File: src/rtl/bram_rd_pkg.sv
// Shared definitions for the BRAM row read controller.
// Holds the default BRAM geometry, the row organisation (16 words per row),
// the address slicing constants for row tag / word index, and the
// controller state encoding.
package bram_rd_pkg;

    localparam int ADDR_W_DEF    = 13;
    localparam int DATA_W_DEF    = 32;
    localparam int WORDS_PER_ROW = 16;

    // word index = addr[IDX_W-1:0], row tag = addr[ADDR_W-1:TAG_LSB]
    localparam int IDX_W   = 4;
    localparam int TAG_LSB = IDX_W;

    typedef enum logic [1:0] {
        ST_IDLE,
        ST_FILL,
        ST_RESP,
        ST_RELEASE
    } state_t;

endpackage

File: src/rtl/bram_rd_delay_line.sv
// Read-return alignment pipe.
// RD_LATENCY-deep shift register carrying a valid bit plus the word slot of
// each issued BRAM read, so that ret_valid/ret_slot line up with the cycle in
// which the BRAM presents the corresponding data.
// Ports:
//   i_clk, i_rst           clock, synchronous active-high reset (clears pipe)
//   issue_valid/slot       read enable and slot as presented to the BRAM
//   ret_valid/slot         same, delayed RD_LATENCY cycles
module bram_rd_delay_line
    import bram_rd_pkg::*;
#(
    parameter int RD_LATENCY = 2
) (
    input  logic             i_clk,
    input  logic             i_rst,
    input  logic             issue_valid,
    input  logic [IDX_W-1:0] issue_slot,
    output logic             ret_valid,
    output logic [IDX_W-1:0] ret_slot
);

    logic [RD_LATENCY-1:0] vld_sr;
    logic [IDX_W-1:0]      slot_sr [RD_LATENCY];

    always_ff @(posedge i_clk) begin
        if (i_rst) begin
            vld_sr <= '0;
            for (int unsigned i = 0; i < RD_LATENCY; i++) begin
                slot_sr[i] <= '0;
            end
        end else begin
            vld_sr[0]  <= issue_valid;
            slot_sr[0] <= issue_slot;
            for (int unsigned i = 1; i < RD_LATENCY; i++) begin
                vld_sr[i]  <= vld_sr[i-1];
                slot_sr[i] <= slot_sr[i-1];
            end
        end
    end

    assign ret_valid = vld_sr[RD_LATENCY-1];
    assign ret_slot  = slot_sr[RD_LATENCY-1];

endmodule

File: src/rtl/bram_row_rd_ctrl.sv
// BRAM row read controller.
// Serves a level-held word read request from a raw BRAM read port.
// With macro ROW_CACHE_EN defined, a miss fetches the whole 16-word row into
// a local buffer and later reads of the same row are answered without BRAM
// access; i_flush invalidates the buffer. Without ROW_CACHE_EN, every request
// issues exactly one BRAM read and i_flush is ignored.
// Ports:
//   i_clk, i_rst          clock, synchronous active-high reset
//   i_rd_trig, i_rd_addr  request (held until o_rd_done), word address
//   o_rd_data, o_rd_done  response data, one-cycle completion pulse
//   i_flush               row buffer invalidate
//   o_bram_en/addr        BRAM read enable / address
//   i_bram_dout           BRAM data, RD_LATENCY cycles after o_bram_en
module bram_row_rd_ctrl
    import bram_rd_pkg::*;
#(
    parameter int ADDR_W     = ADDR_W_DEF,
    parameter int DATA_W     = DATA_W_DEF,
    parameter int RD_LATENCY = 2
) (
    input  logic              i_clk,
    input  logic              i_rst,
    input  logic              i_rd_trig,
    input  logic [ADDR_W-1:0] i_rd_addr,
    output logic [DATA_W-1:0] o_rd_data,
    output logic              o_rd_done,
    input  logic              i_flush,
    output logic              o_bram_en,
    output logic [ADDR_W-1:0] o_bram_addr,
    input  logic [DATA_W-1:0] i_bram_dout
);

    state_t state, state_nxt;

    logic             accept;
    logic             hit;
    logic             fill_last;
    logic             issue_last;
    logic             dl_valid;
    logic [IDX_W-1:0] dl_slot;

    bram_rd_delay_line #(
        .RD_LATENCY(RD_LATENCY)
    ) u_delay_line (
        .i_clk      (i_clk),
        .i_rst      (i_rst),
        .issue_valid(o_bram_en),
        .issue_slot (o_bram_addr[IDX_W-1:0]),
        .ret_valid  (dl_valid),
        .ret_slot   (dl_slot)
    );

    assign accept    = (state == ST_IDLE) && i_rd_trig;
    assign o_rd_done = (state == ST_RESP);

`ifdef ROW_CACHE_EN
    logic [DATA_W-1:0]         row_buf [WORDS_PER_ROW];
    logic [ADDR_W-1:TAG_LSB]   buf_tag;
    logic                      buf_valid;
    logic                      fill_flushed;
    logic [IDX_W-1:0]          req_idx;

    // A flush in the accept cycle must not be answered from stale data.
    assign hit        = buf_valid && !i_flush &&
                        (buf_tag == i_rd_addr[ADDR_W-1:TAG_LSB]);
    assign fill_last  = dl_valid && (dl_slot == IDX_W'(WORDS_PER_ROW - 1));
    assign issue_last = (o_bram_addr[IDX_W-1:0] == IDX_W'(WORDS_PER_ROW - 1));
`else
    logic unused_flush_slot;

    assign hit               = 1'b0;
    assign fill_last         = dl_valid;
    assign issue_last        = 1'b1;
    assign unused_flush_slot = ^{i_flush, dl_slot};
`endif

    always_ff @(posedge i_clk) begin
        if (i_rst) begin
            state <= ST_IDLE;
        end else begin
            state <= state_nxt;
        end
    end

    always_comb begin
        state_nxt = state;
        case (state)
            ST_IDLE:    if (accept)     state_nxt = hit ? ST_RESP : ST_FILL;
            ST_FILL:    if (fill_last)  state_nxt = ST_RESP;
            ST_RESP:                    state_nxt = ST_RELEASE;
            ST_RELEASE: if (!i_rd_trig) state_nxt = ST_IDLE;
            default:                    state_nxt = ST_IDLE;
        endcase
    end

    // BRAM issue side: the enable is registered, so the first read appears in
    // the cycle after accept and the delay line sees exactly what the BRAM sees.
    always_ff @(posedge i_clk) begin
        if (i_rst) begin
            o_bram_en   <= 1'b0;
            o_bram_addr <= '0;
        end else if (accept && !hit) begin
            o_bram_en <= 1'b1;
`ifdef ROW_CACHE_EN
            o_bram_addr <= {i_rd_addr[ADDR_W-1:TAG_LSB], {IDX_W{1'b0}}};
`else
            o_bram_addr <= i_rd_addr;
`endif
        end else if (o_bram_en) begin
            if (issue_last) begin
                o_bram_en <= 1'b0;
            end else begin
                // stays inside the row: index < 15 here, so no carry into tag
                o_bram_addr <= o_bram_addr + ADDR_W'(1);
            end
        end
    end

`ifdef ROW_CACHE_EN
    // Buffer storage carries no reset; buf_valid alone qualifies it.
    always_ff @(posedge i_clk) begin
        if ((state == ST_FILL) && dl_valid) begin
            row_buf[dl_slot] <= i_bram_dout;
        end
    end

    always_ff @(posedge i_clk) begin
        if (i_rst) begin
            o_rd_data    <= '0;
            buf_tag      <= '0;
            buf_valid    <= 1'b0;
            fill_flushed <= 1'b0;
            req_idx      <= '0;
        end else begin
            if (accept) begin
                req_idx <= i_rd_addr[IDX_W-1:0];
                if (hit) begin
                    o_rd_data <= row_buf[i_rd_addr[IDX_W-1:0]];
                end else begin
                    buf_tag      <= i_rd_addr[ADDR_W-1:TAG_LSB];
                    fill_flushed <= 1'b0;
                end
            end else if ((state == ST_FILL) && i_flush) begin
                fill_flushed <= 1'b1;
            end

            if ((state == ST_FILL) && dl_valid && (dl_slot == req_idx)) begin
                o_rd_data <= i_bram_dout;
            end

            // A flush seen anywhere during the fill keeps the buffer invalid
            // even though the requester still gets the freshly read word.
            if (i_flush || (accept && !hit)) begin
                buf_valid <= 1'b0;
            end else if ((state == ST_FILL) && fill_last) begin
                buf_valid <= !fill_flushed;
            end
        end
    end
`else
    always_ff @(posedge i_clk) begin
        if (i_rst) begin
            o_rd_data <= '0;
        end else if ((state == ST_FILL) && dl_valid) begin
            o_rd_data <= i_bram_dout;
        end
    end
`endif

endmodule
File: config.mk
export PLATFORM = ihp-sg13g2
export DESIGN_NAME = bram_row_rd_ctrl
export DESIGN_NICKNAME = d
export VERILOG_FILES = /design/src/rtl/bram_rd_pkg.sv /design/src/rtl/bram_rd_delay_line.sv /design/src/rtl/bram_row_rd_ctrl.sv
export SDC_FILE = /design/constraint.sdc
export NUM_CORES = 1
export LEC_CHECK = 0
export BUFFER_PORTS_ARGS = -buffer_cell sg13g2_buf_2
export CAP_MARGIN = 20
export CORE_ASPECT_RATIO = 1.25
export CORE_MARGIN = 18
export CORE_UTILIZATION = 55
export CTS_BUF_LIST = sg13g2_buf_4
export DETAILED_ROUTE_END_ITERATION = 10
export GPL_TIMING_DRIVEN = 1
export PLACE_DENSITY_LB_ADDON = 0.15
export SLEW_MARGIN = 20
export SYNTH_ARGS = -nofsm -noshare
export SYNTH_HDL_FRONTEND = slang
export SYNTH_SLANG_ARGS = --single-unit
File: constraint.sdc
create_clock -name i_clk -period 1.4 [get_ports i_clk]
set_input_delay 0.28 -clock i_clk [delete_from_list [all_inputs] [get_ports i_clk]]
set_output_delay 0.28 -clock i_clk [all_outputs]
set_load 0.01 [all_outputs]
# ---- Yosys cells after proc, flatten, opt, wreduce, memory -nomap -nowiden
# Cells that the tools add are included.
dict set report totals {
  reg_bits 50
  inputBits 49
  out_inout_bits 47
  elab_cells 21
}
dict set report classes {
  eq_ne 6
  n_mux 6
  n_reduce_logical 4
}
# operator n
set op_table {}
lappend op_table {{$mux W13} 1}
lappend op_table {{$pmux W2 S4} 1}
lappend op_table {{$mux W2} 3}
lappend op_table {{$eq A2 B2 Y1 const B} 2}
lappend op_table {{$ne A2 B2 Y1 const B} 2}
lappend op_table {{$reduce_and A3 Y1} 1}
lappend op_table {{$eq A2 B1 Y1 const B} 1}
lappend op_table {{$logic_and A1 B1 Y1} 2}
lappend op_table {{$logic_not A2 Y1} 1}
lappend op_table {{$ne A2 B1 Y1 const B} 1}
lappend op_table {{$mux W1} 1}

# ---- Logic depth before layout (Yosys ltp)
dict set report logic_depth {
  ltp_word 4
  depth_mapped 5
  depth_no_buf 3
}

# ---- Modules after synthesis
# A second synthesis with hierarchy kept.
dict set report hier_totals {
  cells_unflattened 202
  hier_area_um2 4788.2
}
# module n_inst cells_per_inst area_each_um2 seq_area_each_um2
set modules_own_cells {}
lappend modules_own_cells {bram_row_rd_ctrl 1 176 4089.7 2351.5}
lappend modules_own_cells {bram_rd_delay_line 1 26 698.5 489.9}

# ---- Worst setup path before layout
# OpenSTA, ideal clock, no wires.
dict set report synth_timing {
  path_kind {reg2reg}
  start {register state[1]}
  end {register o_rd_data[10]}
  setup_time_ns 0.124
  t_arrival_ns 0.726
  required_time_ns 1.276
  path_slack_ns 0.549
  path_stages_with_launch 6
  path_buffers 2
  synth_period_minus_slack_ns 0.851
  path_cell_list {dfrbpq_1 > nand3b_1 > buf_8 > buf_16 > mux2_1 > nor2b_1}
}
dict set report synth_between {
  elab_chain_len 2
}
# item line_no
set synth_lines {}
lappend synth_lines {{start: declaration} bram_row_rd_ctrl.sv:33} ;# state_t state, state_nxt;
lappend synth_lines {{start signal: assignment} bram_row_rd_ctrl.sv:81} ;# state <= state_nxt;
lappend synth_lines {{$eq A2 B1 Y1} bram_row_rd_ctrl.sv:164} ;# end else if ((state == ST_FILL) && dl_valid) begin
lappend synth_lines {{$logic_and A1 B1 Y1} bram_row_rd_ctrl.sv:164}
lappend synth_lines {{end signal: assignment} bram_row_rd_ctrl.sv:165} ;# o_rd_data <= i_bram_dout;
lappend synth_lines {{end: declaration} bram_row_rd_ctrl.sv:25} ;# output logic [DATA_W-1:0] o_rd_data,
# Every way passes these cells.
# A chain may end at the register's enable or synchronous reset.

# ---- Worst setup path in the final report
dict set report layout_timing {
  start {register state[1]}
  end {register o_rd_data[17]}
}
# The elaborated chain is that of the path after synthesis.

==> qor.yml <==
status:
  status: "finished, final reports clean"
setup_path:
  r2r_cells: 5
  worst-endpoint-arrival_ns: 1.21
  critPathRequiredTime_ns: 1.51
  setup.worst_path.start_class: "flip-flop"
  setup.worst_path.class: "reg -> reg"
  timing.critical_path.from: "state[1]$_SDFFE_PP0P_"
  worstReg2RegStart: "state[1]$_SDFFE_PP0P_"
  end_kind: "flip-flop"
  setup.reg_to_reg.worst_slack_ns: 0.29
  regToRegEndpoint: "o_rd_data[17]$_SDFFE_PP0P_"
  critical_path.max_fanout: 8
  worst_setup_path_endpoint: "o_rd_data[17]$_SDFFE_PP0P_"
grt:
  antenna_violations_before_repair: 0
  grt_pass1_wl_um: 11100
  grt_use_total: 0.0692
  pin_count_of_the_biggest_net_entering_global_routing: 9
  globalRoute.totalOverflow: 0
  first_global_vias: 1703
sta:
  fanout_violations: 0
  timing.final.crit_share: 0.790
  rsz_0062_raised_after_global_routing: "no"
  max_freq_ghz: 0.904
  final-max-slew-violation-count: 0
  holdWs_ns: 0.260
  tightestPinTransition_ns: 0.191
  finalWorstPathRequiredPeriod_ns: 1.11
  setup_viol_count_final: 0
  fin_tns_setup_ns: 0
  timing.slew.headroom: 0.924
  skew_ns: 0.00533
  finalHoldViolCount: 0
clocking:
  holdBufCountCts: 0
  clock_tree.htree_level_count: 3
  post_cts_resized: 0
  cts.root.buffer_cell: "sg13g2_buf_4"
  cts_num_sinks: 50
  cts-root-to-sink-buffers: 2
  cts_post_setup_buffers_inserted: 0
  clk_pin_slew_ns: 0.05
  clock_latency_on_the_worst_skew_pair_ns: 0.23
  cts_tree: "built"
  numCtsBuffers: 9
route:
  routedWlPerCell_um: 22.0
  antenna_violating_nets_remaining: 0
  detailroute.via_count: 1511
  detail_route.iter0.violations: 62
  routed_via_density: 4.39
  firstDrtPassIters: 4
  final_routed_drc_violation_total: 0
  postRouteWirelength_um: 7550
logic_synthesis:
  synth_cell_types: 16
  ys_top_cells_by_area: "sg13g2_dfrbpq_1 59%, sg13g2_mux2_1 18%, sg13g2_nor2b_1 13%, sg13g2_buf_16 3.3%, sg13g2_mux2_2 1.9%"
  ys_warn_count: 1
  syn-mean-instance-area_um2: 23.2
  synth_top_cells_by_count: "62 x sg13g2_nor2b_1, 50 x sg13g2_dfrbpq_1, 42 x sg13g2_mux2_1"
  synth-seq-area-share: 0.586
  post_synth_instance_area_mm2: 0.00418
  yosysTopAreaCellShare: 0.586
  postSynth.topFlopCell: "sg13g2_dfrbpq_1"
  syn_inst: 180
  yosysMostFrequentCell: "sg13g2_nor2b_1"
  synth_seq_cells: 50
  synth_largest_area_cell: "sg13g2_dfrbpq_1"
min_path:
  hold_path.class: "in -> reg"
finish:
  non_filler_instance_count_after_layout: 344
  area_growth_syn_to_layout_pct: 30.8
  antenna-diode-count: 0
  drive_above_1_share: 0.326
  nNetsFinal: 389
  filler_cell_count: 338
placement:
  place_inst: 329
  routability_congestion_estimate: 0.530
  hpwl_um: 6280
  io_buffers: 94
die:
  nWellTaps: 0
  core_region_area_mm2: 0.00730
  dieHeight_um: 133
  initial_core_util: 0.572
  fp_rows: 25
  die_w_um: 114
  ios: 96
  die_area_mm2: 0.0152
power_and_ir_drop:
  clock_power_share: 0.203
  share_seq_of_total_power: 0.728
  switching_share: 0.144
  power.net_switching_uw: 393
  power_per_cell_area_mw_per_mm2: 497
  cell_internal_pwr_uw: 2330
  combPwrFrac: 0.069
  peakVddDrop_mv: 4.70
  p_leak_uw: 0.147
job:
  max_cap_violations: 0
==> state kept, by name, indices dropped and copies added (netlist names) <==
register / count
o_bram_en: 1
u_delay_line.vld_sr: 2
o_rd_data: 32
o_bram_addr: 13
state: 2
==> cell families (layout without fill, tap and decap cells) <==
kind of cell | Yosys count | count (layout) | synth area share
other | 1 | 50 | 0.00174
and+or+nand+nor | 65 | 65 | 0.141
DFF | 50 | 50 | 0.586
AOI/OAI and AO/OA | 3 | 3 | 0.00781
muxes | 46 | 46 | 0.201
buffers and inverters | 15 | 130 | 0.0616
==> stage by stage <==
step                      setup WS, ns   util  area, um^2  power [uW]
after floorplan                  0.549      -        4540        2110
after global placement           0.326  0.726        5300        2190
after detailed placement         0.299  0.726        5300        2190
after CTS                        0.282  0.749        5470        2740
after global routing             0.204  0.749        5470        2800
final                            0.293  0.749        5470        2720
==> cells in the final DEF (no fill, tap or decap) <==
cell type and instances:
sg13g2_buf_8 1, sg13g2_mux2_1 42, sg13g2_and2_1 1, sg13g2_buf_2 98, sg13g2_inv_1 8, sg13g2_nor2b_1 62, sg13g2_tiehi 50, sg13g2_buf_4 9
sg13g2_nand3b_1 1, sg13g2_mux2_2 4, sg13g2_dfrbpq_1 50, sg13g2_o21ai_1 1, sg13g2_nor2_1 1, sg13g2_a221oi_1 1, sg13g2_a21oi_1 1, sg13g2_buf_1 14
==> power by group through the flow <==
| stage | registers (uW) | logic (uW) | clock network [uW] |
|---|---|---|---|
| finish | 1980 | 187 | 553 |
| global route | 1980 | 205 | 617 |
| CTS | 1980 | 186 | 570 |
| detailed placement | 2010 | 185 | 0 |
| global placement | 2010 | 182 | 0 |
| floorplan | 2010 | 104 | 0 |
==> final cells by class <==
class	instances	area [um^2]	area share
multi-input combinational	114	1470	0.268
tie	50	363	0.0664
clock buffer	9	131	0.0239
clock inverter	6	32.7	0.00597
inverter	2	10.9	0.00199
timing repair buffer	113	1010	0.186
sequential	50	2450	0.448
==> how the worst min path moves through the flow <==
stage	cells past startpoint	start	to
5_1_grt	3	i_rd_trig	state[0]$_SDFFE_PP0P_
6_report	3	i_rd_trig	state[0]$_SDFFE_PP0P_
3_3_place_gp	1	u_delay_line.vld_sr[0]$_SDFF_PP0_	u_delay_line.vld_sr[1]$_SDFF_PP0_
3_5_place_dp	1	u_delay_line.vld_sr[0]$_SDFF_PP0_	u_delay_line.vld_sr[1]$_SDFF_PP0_
4_1_cts	3	i_rd_trig	state[0]$_SDFFE_PP0P_
2_1_floorplan	1	u_delay_line.vld_sr[0]$_SDFF_PP0_	u_delay_line.vld_sr[1]$_SDFF_PP0_
==> worst max-delay path: stages (launching register included) <==
cell and delay (ns):
sg13g2_dfrbpq_1 0.21, sg13g2_nand3b_1 0.22, sg13g2_buf_8 0.14, sg13g2_buf_2 0.14
sg13g2_mux2_1 0.16, sg13g2_nor2b_1 0.10
==> layer usage <==
| metal | vias up | global-route usage | wire [um] |
|---|---|---|---|
| Metal1 | 904 | - | - |
| Metal2 | 602 | 0.187 | 4490 |
| Metal3 | 5 | 0.0991 | 3050 |
| Metal4 | 0 | 0 | 15 |
| Metal5 | - | 0 | 0 |
(Power assumes the default switching activity.)
